### src/rtl/axi_dma_pkg.sv
// rtl/axi_dma_pkg.sv - shared types and AXI constants for the DMA write path
package axi_dma_pkg;

  typedef enum logic [2:0] {
    IDLE,
    AW,
    W,
    B,
    DONE
  } state_t;

  localparam logic [1:0] AXI_BURST_INCR  = 2'b01;

  localparam logic [1:0] AXI_RESP_OKAY   = 2'b00;
  localparam logic [1:0] AXI_RESP_EXOKAY = 2'b01;
  localparam logic [1:0] AXI_RESP_SLVERR = 2'b10;
  localparam logic [1:0] AXI_RESP_DECERR = 2'b11;

  // AXI awsize encoding: log2 of bytes per beat
  function automatic logic [2:0] size_of(input int data_width);
    return 3'($clog2(data_width / 8));
  endfunction

endpackage

### src/rtl/axi_dma_write.sv
// rtl/axi_dma_write.sv - AXI4 write master draining a FWFT FIFO into INCR bursts
module axi_dma_write
  import axi_dma_pkg::*;
#(
  parameter int ADDR_WIDTH = 32,
  parameter int DATA_WIDTH = 32,
  parameter int BURST_LEN  = 8,
  parameter int LEN_WIDTH  = 16
) (
  input  logic                    clk,
  input  logic                    reset,
  input  logic                    start,
  input  logic [ADDR_WIDTH-1:0]   start_addr,
  input  logic [LEN_WIDTH-1:0]    xfer_beats,
  output logic                    busy,
  output logic                    done,
  output logic                    error,
  input  logic [DATA_WIDTH-1:0]   fifo_rd_data,
  input  logic                    fifo_empty,
  output logic                    fifo_rd_en,
  output logic [ADDR_WIDTH-1:0]   awaddr,
  output logic [7:0]              awlen,
  output logic [2:0]              awsize,
  output logic [1:0]              awburst,
  output logic                    awvalid,
  input  logic                    awready,
  output logic [DATA_WIDTH-1:0]   wdata,
  output logic [DATA_WIDTH/8-1:0] wstrb,
  output logic                    wlast,
  output logic                    wvalid,
  input  logic                    wready,
  input  logic [1:0]              bresp,
  input  logic                    bvalid,
  output logic                    bready
);

  localparam int BYTE_SHIFT = $clog2(DATA_WIDTH / 8);
  localparam logic [LEN_WIDTH-1:0] BURST_MAX = LEN_WIDTH'(BURST_LEN);

  state_t                state;
  logic [ADDR_WIDTH-1:0] addr_reg;
  logic [LEN_WIDTH-1:0]  remaining;
  logic [8:0]            burst_beats;
  logic [8:0]            beat_cnt;
  logic                  w_fire;
  logic                  resp_err;

  // awlen for the next burst: a full burst, or whatever is left
  function automatic logic [7:0] next_awlen(input logic [LEN_WIDTH-1:0] rem);
    logic [LEN_WIDTH-1:0] beats;
    beats = (rem >= BURST_MAX) ? BURST_MAX : rem;
    return 8'(beats - LEN_WIDTH'(1));
  endfunction

  assign awsize     = size_of(DATA_WIDTH);
  assign awburst    = AXI_BURST_INCR;
  assign wstrb      = '1;
  assign wdata      = fifo_rd_data;
  assign wvalid     = (state == W) && !fifo_empty;
  assign w_fire     = wvalid && wready;
  assign fifo_rd_en = w_fire;
  assign wlast      = (state == W) && (beat_cnt == burst_beats - 9'd1);
  assign resp_err   = (bresp == AXI_RESP_SLVERR) || (bresp == AXI_RESP_DECERR);

  always_ff @(posedge clk) begin
    if (reset) begin
      state       <= IDLE;
      busy        <= 1'b0;
      done        <= 1'b0;
      error       <= 1'b0;
      awvalid     <= 1'b0;
      awaddr      <= '0;
      awlen       <= '0;
      bready      <= 1'b0;
      addr_reg    <= '0;
      remaining   <= '0;
      burst_beats <= '0;
      beat_cnt    <= '0;
    end else begin
      done <= 1'b0;
      case (state)
        IDLE: begin
          if (start) begin
            busy  <= 1'b1;
            error <= 1'b0;
            if (xfer_beats != '0) begin
              addr_reg  <= start_addr;
              remaining <= xfer_beats;
              awvalid   <= 1'b1;
              awaddr    <= start_addr;
              awlen     <= next_awlen(xfer_beats);
              state     <= AW;
            end else begin
              state <= DONE;
            end
          end
        end

        AW: begin
          if (awready) begin
            awvalid     <= 1'b0;
            burst_beats <= 9'(awlen) + 9'd1;
            beat_cnt    <= '0;
            state       <= W;
          end
        end

        W: begin
          if (w_fire) begin
            beat_cnt  <= beat_cnt + 9'd1;
            remaining <= remaining - LEN_WIDTH'(1);
            if (wlast) begin
              addr_reg <= addr_reg + (ADDR_WIDTH'(burst_beats) << BYTE_SHIFT);
              bready   <= 1'b1;
              state    <= B;
            end
          end
        end

        B: begin
          if (bvalid) begin
            bready <= 1'b0;
            // an error response abandons every remaining burst
            if (resp_err) begin
              error <= 1'b1;
              state <= DONE;
            end else if (remaining == '0) begin
              state <= DONE;
            end else begin
              awvalid <= 1'b1;
              awaddr  <= addr_reg;
              awlen   <= next_awlen(remaining);
              state   <= AW;
            end
          end
        end

        DONE: begin
          done  <= 1'b1;
          busy  <= 1'b0;
          state <= IDLE;
        end

        default: state <= IDLE;
      endcase
    end
  end

endmodule
### config.mk
export PLATFORM = ihp-sg13g2
export DESIGN_NAME = axi_dma_write
export DESIGN_NICKNAME = d
export VERILOG_FILES = /design/src/rtl/axi_dma_pkg.sv /design/src/rtl/axi_dma_write.sv
export SDC_FILE = /design/constraint.sdc
export NUM_CORES = 1
export LEC_CHECK = 0
export BUFFER_PORTS_ARGS = -buffer_cell sg13g2_buf_4
export CAP_MARGIN = 20
export CORE_MARGIN = 30
export CORE_UTILIZATION = 40
export DETAILED_ROUTE_END_ITERATION = 7
export HOLD_SLACK_MARGIN = 0.12
export MAX_ROUTING_LAYER = Metal4
export RECOVER_POWER = 50
export SLEW_MARGIN = 20
export SYNTH_ARGS = -nofsm -noshare
export SYNTH_HDL_FRONTEND = slang
export SYNTH_SLANG_ARGS = --single-unit
### constraint.sdc
create_clock -name clk -period 2 [get_ports clk]
set_input_delay 0.1 -clock clk [delete_from_list [all_inputs] [get_ports clk]]
set_output_delay 0.1 -clock clk [all_outputs]
set_load 0.01 [all_outputs]
; Yosys cells after proc, flatten, opt, wreduce, memory -nomap -nowiden
; Index checks and enable logic that the tools add are counted.
[totals]
mem_bits_ro = 0
ram_bits = 0
latch_bits = 0
inputBits = 89
memories = 0
register_bits = 114
[op_classes]
n_mux = 51
order_cmp = 2
reduce_logical = 24
eq_ne = 16
n_bitwise = 0
add_sub_neg = 7
shift = 0
n_div = 0
mul = 0
[ops]
columns = op, count
row1 = 32-bit 2-to-1 mux, 7
row2 = 32-bit case mux with 2 select lines, 2
row3 = 8-bit 2-to-1 mux, 7
row4 = 16-bit 2-to-1 mux, 3
row5 = 32-bit by 11-bit adder with 32-bit output, 1
row6 = 16-bit by 4-bit >= comparator with 1-bit output (second input constant), 2
row7 = 16-bit case mux with 2 select lines, 1
row8 = 3-bit 2-to-1 mux, 8
row9 = 9-bit 2-to-1 mux, 2
row10 = 2-bit != test (second input constant), 9
row11 = 9-bit case mux with 2 select lines, 1
row12 = 16-bit logical NOT, 1
row13 = 8-bit case mux with 2 select lines, 1
row14 = 16-bit nonzero test, 1
row15 = 16-bit by 1-bit subtractor with 16-bit output (second input constant), 1
row16 = 8-bit by 1-bit subtractor with 8-bit output (second input constant), 2
row17 = 1-bit 2-to-1 mux, 14
row18 = 3-bit case mux with 4 select lines, 1
row19 = 4-bit AND reduction, 3
row20 = 5-bit AND reduction, 2
row21 = 2-bit nonzero test, 5
row22 = 8-bit by 1-bit adder with 9-bit output (second input constant), 1
row23 = 9-bit by 1-bit adder with 9-bit output (second input constant), 1
row24 = 9-bit == test, 1
row25 = other kinds (16), 23

; Logic depth before layout (Yosys ltp)
; Gate-level depths: netlist of run 1.
[logic_depth]
word_depth = 7
ltp_mapped = 12
depth_no_buf = 9

; Least setup slack after synthesis of run 1
; Ideal clock, no wire load.
[synth_timing]
path_kind = register to register
start = register burst_beats[0]
end = register addr_reg[25]
setup_ps = 138
path_stages_with_launch = 12
path_buffers = 3
arrival_ps = 1635
path_slack_ps = 227
period_less_slack_ps = 1773
required_time_ps = 1862
path_cell_list = dfrbpq_1 > buf_16 > or4_1 > buf_4 > or3_1 > mux2_1 > a22oi_1 > or4_2 > a21oi_2 > buf_8 > nand2b_2 > a221oi_1
[synth_between]
elab_chain_len = 5
word_cells_on_any_way = 9
classes_between = add/sub: 2 / eq/ne: 2 / mux: 3 / reduce/logical: 2
[synth_lines]
columns = item, line_no
row1 = start: declaration, axi_dma_write.sv:43  ; logic [8:0] burst_beats;
row2 = start signal: assignment, axi_dma_write.sv:102  ; burst_beats <= 9'(awlen) + 9'd1;
row3 = 9-bit by 1-bit subtractor with 9-bit output, axi_dma_write.sv:62  ; assign wlast = (state == W) && (beat_cnt == burst_beats - 9'd1);
row4 = 9-bit == test, axi_dma_write.sv:62
row5 = 1-bit logical AND, axi_dma_write.sv:62
row6 = 2-bit != test (no source line), --
row7 = 5-bit AND reduction (no source line), --
row8 = end signal: assignment, axi_dma_write.sv:87  ; addr_reg <= start_addr;
row9 = end signal: assignment, axi_dma_write.sv:113  ; addr_reg <= addr_reg + (ADDR_WIDTH'(burst_beats) << BYTE_SHIFT);
row10 = end: declaration, axi_dma_write.sv:41  ; logic [ADDR_WIDTH-1:0] addr_reg;
; Several ways; a longest one is shown, not always the timed one. The select of a mux whose other input is x is not followed.
; A chain may end at the register's enable or synchronous reset.

; Worst setup path after layout of run 1
[layout_timing]
start = register burst_beats[0]
end = register addr_reg[15]
; The elaborated chain is that of the path after synthesis.

==> metrics.txt, run 1 <==
status=finished with violations; failing checks=max-fanout violations; total grt overflow=0; Max Clock Freq=533 MHz; Final Instance Area=16400 sq um; area leader, netlist=dfrbpq_1; Cell variety after synth=40; antenna viol nets, final=0; antenna violations before repair=0; footprint of the multi-input gates=6420 sq um; Net Sw Power=1.68 mW; Finished Layout Cells=1192; Area after DPL=15100 sq um; Metal3 wire length=12.7 mm; placed cells=1117; Seq/Total Area, Yosys=41.0%; DIE AREA=58300 sq um; Clk pwr share=26.5%; Comb pwr share=21.9%; Static Leak=1070 nW; Max Cap Viol=0; Yosys warnings=1; hold path start=fifo_rd_data[0]; clk slew on worst S/H paths=0.03 ns; flop-to-flop setup slack=0.12 ns; Residual DRC=0; 1st-iter DRT viols=324; crit share post-route=93.8%; Diodes inserted=0; final setup violation count=0; crit path launch=burst_beats[0]; GRT Total Usage=9.31%; Placement Rows=47; WL final=29.5 mm; DR vias=6722; setup ws final=0.125 ns; vias per inst=5.64; TritonCTS buffer count=17; worst r2r src=burst_beats[0]; Synth Cell Area=13200 sq um; CTS tree=done; type of origin of the critical path=register; Syn Inst Count=926; Post-DP HPWL=23.6 mm; fillers=1911; RD Place Congestion=0.648; I/O pin total=178; Starting Density=40.9%; CP Capture Type=register; Setup TNS=0 ns; relative slew slack=82.6%; ratio of cells with drive above 1 in the final layout=8.56%; worst hold slack=0.200 ns; largest net degree at the start of global routing=17; Seq pwr share=51.5%; Tightest Pin Transition=0.437 ns; final setup skew=0.0113 ns; sequential cell area=5390 sq um; WL/cell=24.8 um; clock latency on the worst-skew pair=0.31 ns; pre-CTS setup slack=0.124 ns; final net count=1281; Metal4 wire len=774 um; Hold Path End=wdata[0]; clock sink total=110; Slew Limit Fails=0; Max Fanout on Critical Path=8; share of the synthesized area in the top cell type=41.0%; clock buffer depth=2; worst path arrival time=2.04 ns; CORE AREA=32100 sq um; Power Density=423 nW/um^2; CP required=2.16 ns; most common cell after layout, fill and taps aside=nor2_1; critical path type=reg2reg; Top FF cell, synth=dfrbpq_1; Port-buffer cells=103; switching share of power=24.1%; min-delay worst type=in2out; DR pass1 iterations=4; Metal2 WL=16.1 mm; hold depth=0; vias in the first global route=6839; first-pass GRT wire length=45.3 mm; Final Hold Viols=0; area grow syn2layout=24.7%; Synth Area per Inst=14.2 sq um; Cell Int Power=5.26 mW; Die W=241 um; Worst VDD drop=0.00707 V; max-fanout violation count=1; root cell of the clock tree=buf_8; commonest non-fill, non-tap cells in the layout=nor2_1 (165), buf_1 (122), tiehi (116); Final min period=1.88 ns; Worst Reg-to-Reg Cells=9; unrepaired setup endpoints after global routing=false; Yosys reg bits=110; Taps Inserted=0; Synth area leaders=dfrbpq_1 (41%), nor2_1 (9.1%), o21ai_1 (5.4%); RR Endpoint=addr_reg[15]; Die Ht=241 um; H-tree Lvls=4
==> metrics by stage <==
step	power [mW]	utilization (%)
final	6.94	51.1
after global routing	7.27	51.1
after CTS	7.09	52.0
after detailed placement	5.14	46.9
after global placement	5.12	46.9
after floorplan	4.64	-
==> synthesized netlist by cell type, drive strengths merged (2+ instances only) <==
cell type  number
or4             2
nand3b          7
xor2            9
buf           120
a21o           13
mux2           32
and2           14
nor3           66
dfrbpq        110
a21oi          60
and3           10
o21ai          79
or3             4
xnor2          19
nand3          19
nor2b           5
a22oi          29
inv            35
and4            4
a221oi         15
nor2          166
nand2b         24
nor4           10
nand4           8
or2             8
nand2          56
==> power by group through the flow <==
stage | Clock, mW | Sequential (mW) | Combinational [mW]
after floorplan | 0 | 3.57 | 1.06
after detailed placement | 0 | 3.61 | 1.53
after CTS | 1.89 | 3.59 | 1.61
after global placement | 0 | 3.61 | 1.51
final | 1.84 | 3.58 | 1.52
after global routing | 1.95 | 3.61 | 1.71
==> worst max-delay path: stages (launching register included) <==
cell,delay [ns]
dfrbpq_1,0.17
or4_1,0.26
or3_1,0.18
mux2_1,0.15
a22oi_1,0.11
or4_2,0.31
a21oi_2,0.18
buf_4,0.17
nand2b_1,0.06
a221oi_1,0.13
==> cell type report <==
type,count,area share (%)
clock inverter,2,0.0663
timing repair buffer,250,17.0
sequential,110,32.8
clock buffer,17,4.57
inverter,35,1.16
tie,119,5.26
multi-input combinational,659,39.1
==> cell families after synthesis <==
kind of cell           share of synthesized area [%]
flip-flops                                      41.0
other                                          0.110
multiplexers                                    4.41
AND/OR/NAND/NOR                                 26.3
buffers and inverters                           10.1
AO/OA/AOI/OAI                                   14.9
XOR/XNOR                                        3.09
==> how the worst max path moves through the flow <==
| stage | slack (ns) | cells after the start | to |
|---|---|---|---|
| final | 0.12 | 9 | addr_reg[15] |
| after global routing | 0.01 | 9 | addr_reg[14] |
| after detailed placement | 0.12 | 10 | addr_reg[5] |
| after CTS | 0.11 | 10 | addr_reg[21] |
| after floorplan | 0.23 | 11 | addr_reg[25] |
| after global placement | 0.15 | 10 | addr_reg[5] |
==> routing by layer <==
metal / part of all wire (%) / vias to the layer above / global-route usage, %
Metal5: 0 / - / -
Metal2: 54 / 2991 / 17.2
Metal4: 2.6 / 0 / 0.0149
Metal3: 43 / 117 / 10.4
Metal1: - / 3614 / -
==> repair_timing <==
| item | CTS | global route |
|---|---|---|
| hold endpoints to repair | 78 | 0 |
| setup buffers | 0 | 2 |
| gates resized for setup | 0 | 5 |
| hold buffers | 54 | 0 |
| endpoints found under the setup margin | 0 | 9 |
Note: power is estimated with default switching activity, not from simulation.
==> run 2, diff against run 1 <==
Settings changed: CTS_BUF_LIST set to sg13g2_buf_8.
==> run 2 against run 1 <==
  * The flow still finishes with violations (max-fanout violations)
  * First-iteration DRC count fell by 19%
  * Global-route usage fell by 0.21 points
  * Wire length fell by 1.7%
  * Largest power group unchanged
  * Combinational power fell by 3%
  * Register-to-register slack got worse by 0.03 ns
  * Sequential share of layout area rose by 1.7 points
==> metrics.txt, run 2 (synthesis results as in run 1) <==
status=finished with violations; failing checks=max-fanout violations; Power Total=6.22 mW (-10%); largest net degree at the start of global routing=17 (unchanged); total grt overflow=0 (unchanged); Final Hold Viols=0 (unchanged); Starting Density=40.9% (unchanged); CP max stage delay=0.30 ns (about the same); footprint of the multi-input gates=6420 sq um (about the same); most common cell after layout, fill and taps aside=nor2_1; sequential cell area=5390 sq um (unchanged); worst path arrival time=2.00 ns (-0.04 ns); Port-buffer cells=103 (unchanged); final net count=1253 (-2.2%); DIE AREA=58300 sq um (unchanged); Diodes inserted=0 (unchanged); min-delay worst type=in2reg; final setup violation count=0 (unchanged); area grow syn2layout=18.5%; Taps Inserted=0 (unchanged); Post-DP HPWL=23.6 mm (unchanged); Die W=241 um (unchanged); unrepaired setup endpoints after global routing=false; I/O pin total=178 (unchanged); Die Ht=241 um (unchanged); CP max-delay cell=or4_2; clock buffer depth=2 (unchanged); antenna violations before repair=0 (unchanged); final setup skew=0.00418 ns (-0.00711 ns); Worst VDD drop=0.00657 V (-7.1%); vias per inst=5.70 (+1.1%); WL final=29.1 mm (-1.7%); fillers=1965 (+2.8%); first-pass GRT wire length=44.3 mm (-2.3%); crit-path cells=buf_1 > xnor2_1 > mux2_1 > nor3_1 > nand2_1 > or4_2 > a21oi_2 > buf_2 > nand2b_1 > a221oi_1; TritonCTS buffer count=17 (unchanged); clock sink total=110 (unchanged); Final Instance Area=15600 sq um (-5.0%); CTS tree=done; type of origin of the critical path=register; Area after DPL=15100 sq um (unchanged); Slew Limit Fails=0 (unchanged); Power Density=399 nW/um^2 (-5.7%); Tightest Pin Transition=0.435 ns (-0.00199 ns); clk slew on worst S/H paths=0.03 ns (about the same); root cell of the clock tree=buf_8; DR vias=6638 (-1.2%); Max Fanout on Critical Path=8 (unchanged); Setup TNS=0 ns (unchanged); DR pass1 iterations=4 (unchanged); clock latency on the worst-skew pair=0.24 ns (-0.07 ns); max-fanout violation count=1 (unchanged); antenna viol nets, final=0 (unchanged); ratio of cells with drive above 1 in the final layout=8.76% (+0.21 points); vias in the first global route=6680 (-2.3%); Max Clock Freq=526 MHz (-1.4%); H-tree Lvls=4 (unchanged); GRT Total Usage=9.10% (-0.21 points); Final min period=1.90 ns (+0.0259 ns); CORE AREA=32100 sq um (unchanged); crit share post-route=95.0% (+1.3 points); CP required=2.10 ns (-0.06 ns); 1st-iter DRT viols=264 (-19%); RD Place Congestion=0.648 (unchanged); critical path type=reg2reg; Residual DRC=0 (unchanged); WL/cell=25.0 um (+0.70%); commonest non-fill, non-tap cells in the layout=nor2_1 (165), buf_1 (124), tiehi (116); Static Leak=1100 nW (+2.7%); Placement Rows=47 (unchanged); Max Cap Viol=0 (unchanged); CP Capture Type=register; relative slew slack=82.7% (about the same)
-- run 2: changes by cell type in the layout (fill, tap and decap cells not counted) --
cell / change
nand2_2: +1
nand2_1: -1
buf_4: -1
buf_1: +2
dlygate4sd3_1: -29
buf_8: +16
buf_16: -16
-- run 2: metal layers --
| metal | vias to the layer above | part of all wire (%) | GRT usage (%) | wire (um) |
|---|---|---|---|---|
| Metal5 | - | 0 | - | 0 |
| Metal4 | 0 | 1.4 | 0.0149 | 410 |
| Metal3 | 99 | 44 | 10.4 | 12800 |
| Metal2 | 2982 | 55 | 16.6 | 15800 |
| Metal1 | 3557 | - | - | - |
-- run 2: report_power, final --
part,switching [mW],total [mW],internal (mW)
sequential,0.161,3.57,3.41
clock,0.534,1.16,0.624
combinational,0.875,1.48,0.608
total,1.57,6.22,4.65
-- run 2: through the flow --
step	setup WS, ns	std cells	utilization, %	hold WS, ns
after global routing	0.000405	1164	48.5	0.122
after CTS	0.109	1159	49.4	0.122
after global placement	0.147	1117	46.9	0.200
after detailed placement	0.124	1117	46.9	0.200
final	0.0990	1164	48.5	0.137
after floorplan	0.227	1043	-	0.206
-- run 2: final timing paths --
path	from	end	slack (ns)	depth (start not counted)
hold reg to reg	error	error	0.30	2
setup / recovery	burst_beats[1]	addr_reg[16]	0.1	10
hold / removal	start_addr[19]	addr_reg[19]	0.14	4
setup reg to reg	burst_beats[1]	addr_reg[16]	0.1	10
-- run 2: repair_timing --
| action | CTS | global route |
|---|---|---|
| hold buffers | 23 | 2 |
| resized for setup | 0 | 3 |
| endpoints found under the setup margin | 0 | 11 |
| endpoints found under the hold margin | 27 | 2 |
| setup buffers | 0 | 3 |
-- run 2: area by class of cell --
cell class                      count  area share (%)
Clock buffer                       17            2.57
Clock inverter                      2          0.0698
Inverter                           35            1.22
Multi-Input combinational cell    659            41.2
Sequential cell                   110            34.6
Tie cell                          119            5.54
Timing Repair Buffer              222            14.9
-- run 2: critical path: cells and delay by family, from the launching register on --
kind / cells / cell delay, ns
DFF: 1 / 0.18
buffers and inverters: 2 / 0.36
AOI/OAI and AO/OA: 2 / 0.30
muxes: 1 / 0.18
and+or+nand+nor: 4 / 0.61
xor gates and xnor gates: 1 / 0.14
==> run 3, diff against run 2 <==
Settings changed: ABC_AREA set to 1.
==> run 3 against run 2 <==
  * The flow finishes with violations (max-fanout violations, negative setup slack)
  * Worst hold slack improved by 0.012 ns
  * Setup slack got worse by 0.35 ns
  * First-iteration DRC count increased by 11%
  * Clock-buffer cell count unchanged
  * Combinational power increased by 140%
  * Via count increased by 1.7%
  * Core utilization increased by 5.0 points
  * Highest routed layer unchanged
==> metrics.txt, run 3 <==
crit share post-route=112% (+17 points); RD Place Congestion=0.643 (-0.76%); RR Endpoint=addr_reg[28]; DIE AREA=54900 sq um (-5.7%); crit-path cells=nand2_2 > o21ai_1 > nand2_2 > nand2_2 > nand3_1 > nand2_2 > nand3_1 > nand2_2 > nand2_2 > nand2_2 > nand4_1 > nor3_2 > nand4_1 > nor3_2 > nand3_1 > nor3_2 > xnor2_1 > o21ai_1 > a21oi_1; CORE AREA=30200 sq um (-6.0%); clock latency on the worst-skew pair=0.24 ns (about the same); CTS tree=done; Yosys reg bits=110 (unchanged); Clk pwr share=13.5% (-5.1 points); Power Total=9.00 mW (+45%); CP bufs+invs=0 (-2); antenna viol nets, final=0 (unchanged); Net Sw Power=2.92 mW (+86%); CP delay by family, top=simple AND/OR/NAND/NOR gates; Die Ht=234 um (-2.9%); footprint of the multi-input gates=5580 sq um (-13%); Max Clock Freq=445 MHz (-15%); Cell Int Power=6.08 mW (+31%); Final Instance Area=16200 sq um (+3.6%); Area after DPL=14900 sq um (-1.4%); Synth Cell Area=12200 sq um (-7.6%); Top FF cell, synth=dfrbpq_1; area leader, netlist=dfrbpq_1; final setup violation count=11 (+11); Cell variety after synth=31 (-23%); fillers=1790 (-8.9%); top-count cell post-synth=a21oi_1; largest net degree at the start of global routing=17 (unchanged); Slew Limit Fails=0 (unchanged); Seq/Total Area, Yosys=44.3% (+3.4 points); worst r2r src=addr_reg[2]; total grt overflow=0 (unchanged); Max Fanout on Critical Path=4 (-4); top cells by count, synth=a21oi_1 (153), dfrbpq_1 (110), o21ai_1 (102); crit path launch=addr_reg[2]; type of origin of the critical path=register; Final min period=2.25 ns (+0.347 ns); CP Capture Type=register; DR pass1 iterations=4 (unchanged); Syn Inst Count=903 (-2.5%); share of the synthesized area in the top cell type=44.3% (+3.4 points); DR vias=6753 (+1.7%); flop-to-flop setup slack=-0.25 ns (-0.35 ns); final net count=1353 (+8.0%); sequential cell area=5400 sq um (+0.13%); Seq pwr share=47.8% (-9.7 points); placed cells=1171 (+4.8%); CP max-delay cell=dfrbpq_2; failing checks=max-fanout violations, negative setup slack; Worst VDD drop=0.0208 V (+220%); Yosys warnings=1 (unchanged); commonest non-fill, non-tap cells in the layout=buf_1 (193), a21oi_1 (147), tiehi (116); Max Cap Viol=0 (unchanged); Port-buffer cells=103 (unchanged); clock buffer depth=2 (unchanged); clock sink total=110 (unchanged); TritonCTS buffer count=17 (unchanged); setup ws final=-0.248 ns (-0.347 ns); unrepaired setup endpoints after global routing=true; max-fanout violation count=1 (unchanged); Static Leak=957 nW (-13%); Final Util=53.5% (+5.0 points); Tightest Pin Transition=0.284 ns (-0.150 ns); final setup skew=0.00635 ns (+0.00218 ns); Comb pwr share=38.6% (+15 points); Power Density=557 nW/um^2 (+40%); vias in the first global route=6922 (+3.6%); Synth area leaders=dfrbpq_1 (44%), a21oi_1 (11%), o21ai_1 (7.6%); critical path type=reg2reg; worst hold slack=0.149 ns (+0.0117 ns); Residual DRC=0 (unchanged); Setup TNS=-1.73 ns (-1.73 ns); most used cell, CP=nand2_2; CP endpoint=addr_reg[28]; H-tree Lvls=4 (unchanged); Worst Reg-to-Reg Cells=19 (+9); I/O pin total=178 (unchanged); 1st-iter DRT viols=293 (+11%); antenna violations before repair=0 (unchanged); Die W=234 um (-2.9%); area grow syn2layout=32.8%; Taps Inserted=0 (unchanged); relative slew slack=88.7% (+6.0 points); Starting Density=40.3% (-0.67 points); GRT Total Usage=9.71% (+0.60 points); WL final=28.8 mm (-0.88%); hold depth=4 (unchanged); Finished Layout Cells=1277 (+9.7%); Diodes inserted=0 (unchanged); worst path arrival time=2.36 ns (+0.36 ns); Final Hold Viols=0 (unchanged); Synth Area per Inst=13.5 sq um (-5.2%); CP max stage delay=0.19 ns (-0.11 ns); status=finished with violations; pre-CTS setup slack=-0.214 ns (-0.338 ns); Placement Rows=46 (-2.1%); first-pass GRT wire length=44.7 mm (+1.0%); Worst path depth=19 (+9); ratio of cells with drive above 1 in the final layout=11.7% (+2.9 points); clk slew on worst S/H paths=0.04 ns (about the same); WL/cell=22.6 um (-9.6%); root cell of the clock tree=buf_8; CP required=2.11 ns (about the same); vias per inst=5.29 (-7.3%); Post-DP HPWL=22.7 mm (-3.6%); most common cell after layout, fill and taps aside=buf_1; min-delay worst type=in2reg; switching share of power=32.5% (+7.2 points)
## run 3: final cells by class
| cell class | count | area share [%] |
|---|---|---|
| repair buffers | 316 | 20.2 |
| tie cells | 119 | 5.35 |
| multi-input cells | 599 | 34.6 |
| clock inverters | 15 | 0.505 |
| clock buffers | 17 | 2.48 |
| flip-flops and latches | 110 | 33.4 |
| inverters | 101 | 3.47 |
## run 3: logic make-up (layout without fill, tap and decap cells)
group | after synthesis | after routing | share of synthesized area (%)
compound gates | 291 | 291 | 22.9
simple gates | 282 | 282 | 18.9
xor+xnor | 26 | 26 | 3.10
buf+inv | 192 | 449 | 10.7
other cells | 2 | 119 | 0.119
flops | 110 | 110 | 44.3
## run 3: what timing repair did
action | CTS | global route
gates cloned | 0 | 0
resized for setup | 7 | 46
setup endpoints to repair | 26 | 54
hold endpoints to repair | 53 | 0
setup buffers | 47 | 9
pin swaps | 5 | 12
hold buffers | 37 | 0
## run 3: layer usage
| layer | wire [um] | global-route usage [%] |
|---|---|---|
| Metal5 | 0 | - |
| Metal4 | 572 | 0.104 |
| Metal3 | 12100 | 10.7 |
| Metal2 | 16100 | 18.0 |
## run 3: worst min-delay path, delay by kind of cell
| kind | cells | cell delay [ns] |
|---|---|---|
| AO/OA/AOI/OAI | 2 | 0.15 |
| buffers and inverters | 1 | 0.06 |
| AND/OR/NAND/NOR | 1 | 0.04 |
## run 3: power groups by stage
stage	Sequential, mW	Clock [mW]	Combinational (mW)
3_5_place_dp	4.34	0	3.36
4_1_cts	4.31	1.25	3.49
2_1_floorplan	4.31	0	2.02
6_report	4.30	1.22	3.48
5_1_grt	4.37	1.33	3.89
3_3_place_gp	4.33	0	3.32
## run 3: how the worst min path moves through the flow
stage / startpoint / end
2_1_floorplan: start_addr[0] / addr_reg[0]
3_3_place_gp: fifo_rd_data[11] / wdata[11]
3_5_place_dp: fifo_rd_data[11] / wdata[11]
4_1_cts: xfer_beats[10] / remaining[10]
5_1_grt: start_addr[26] / awaddr[26]
6_report: xfer_beats[10] / remaining[10]
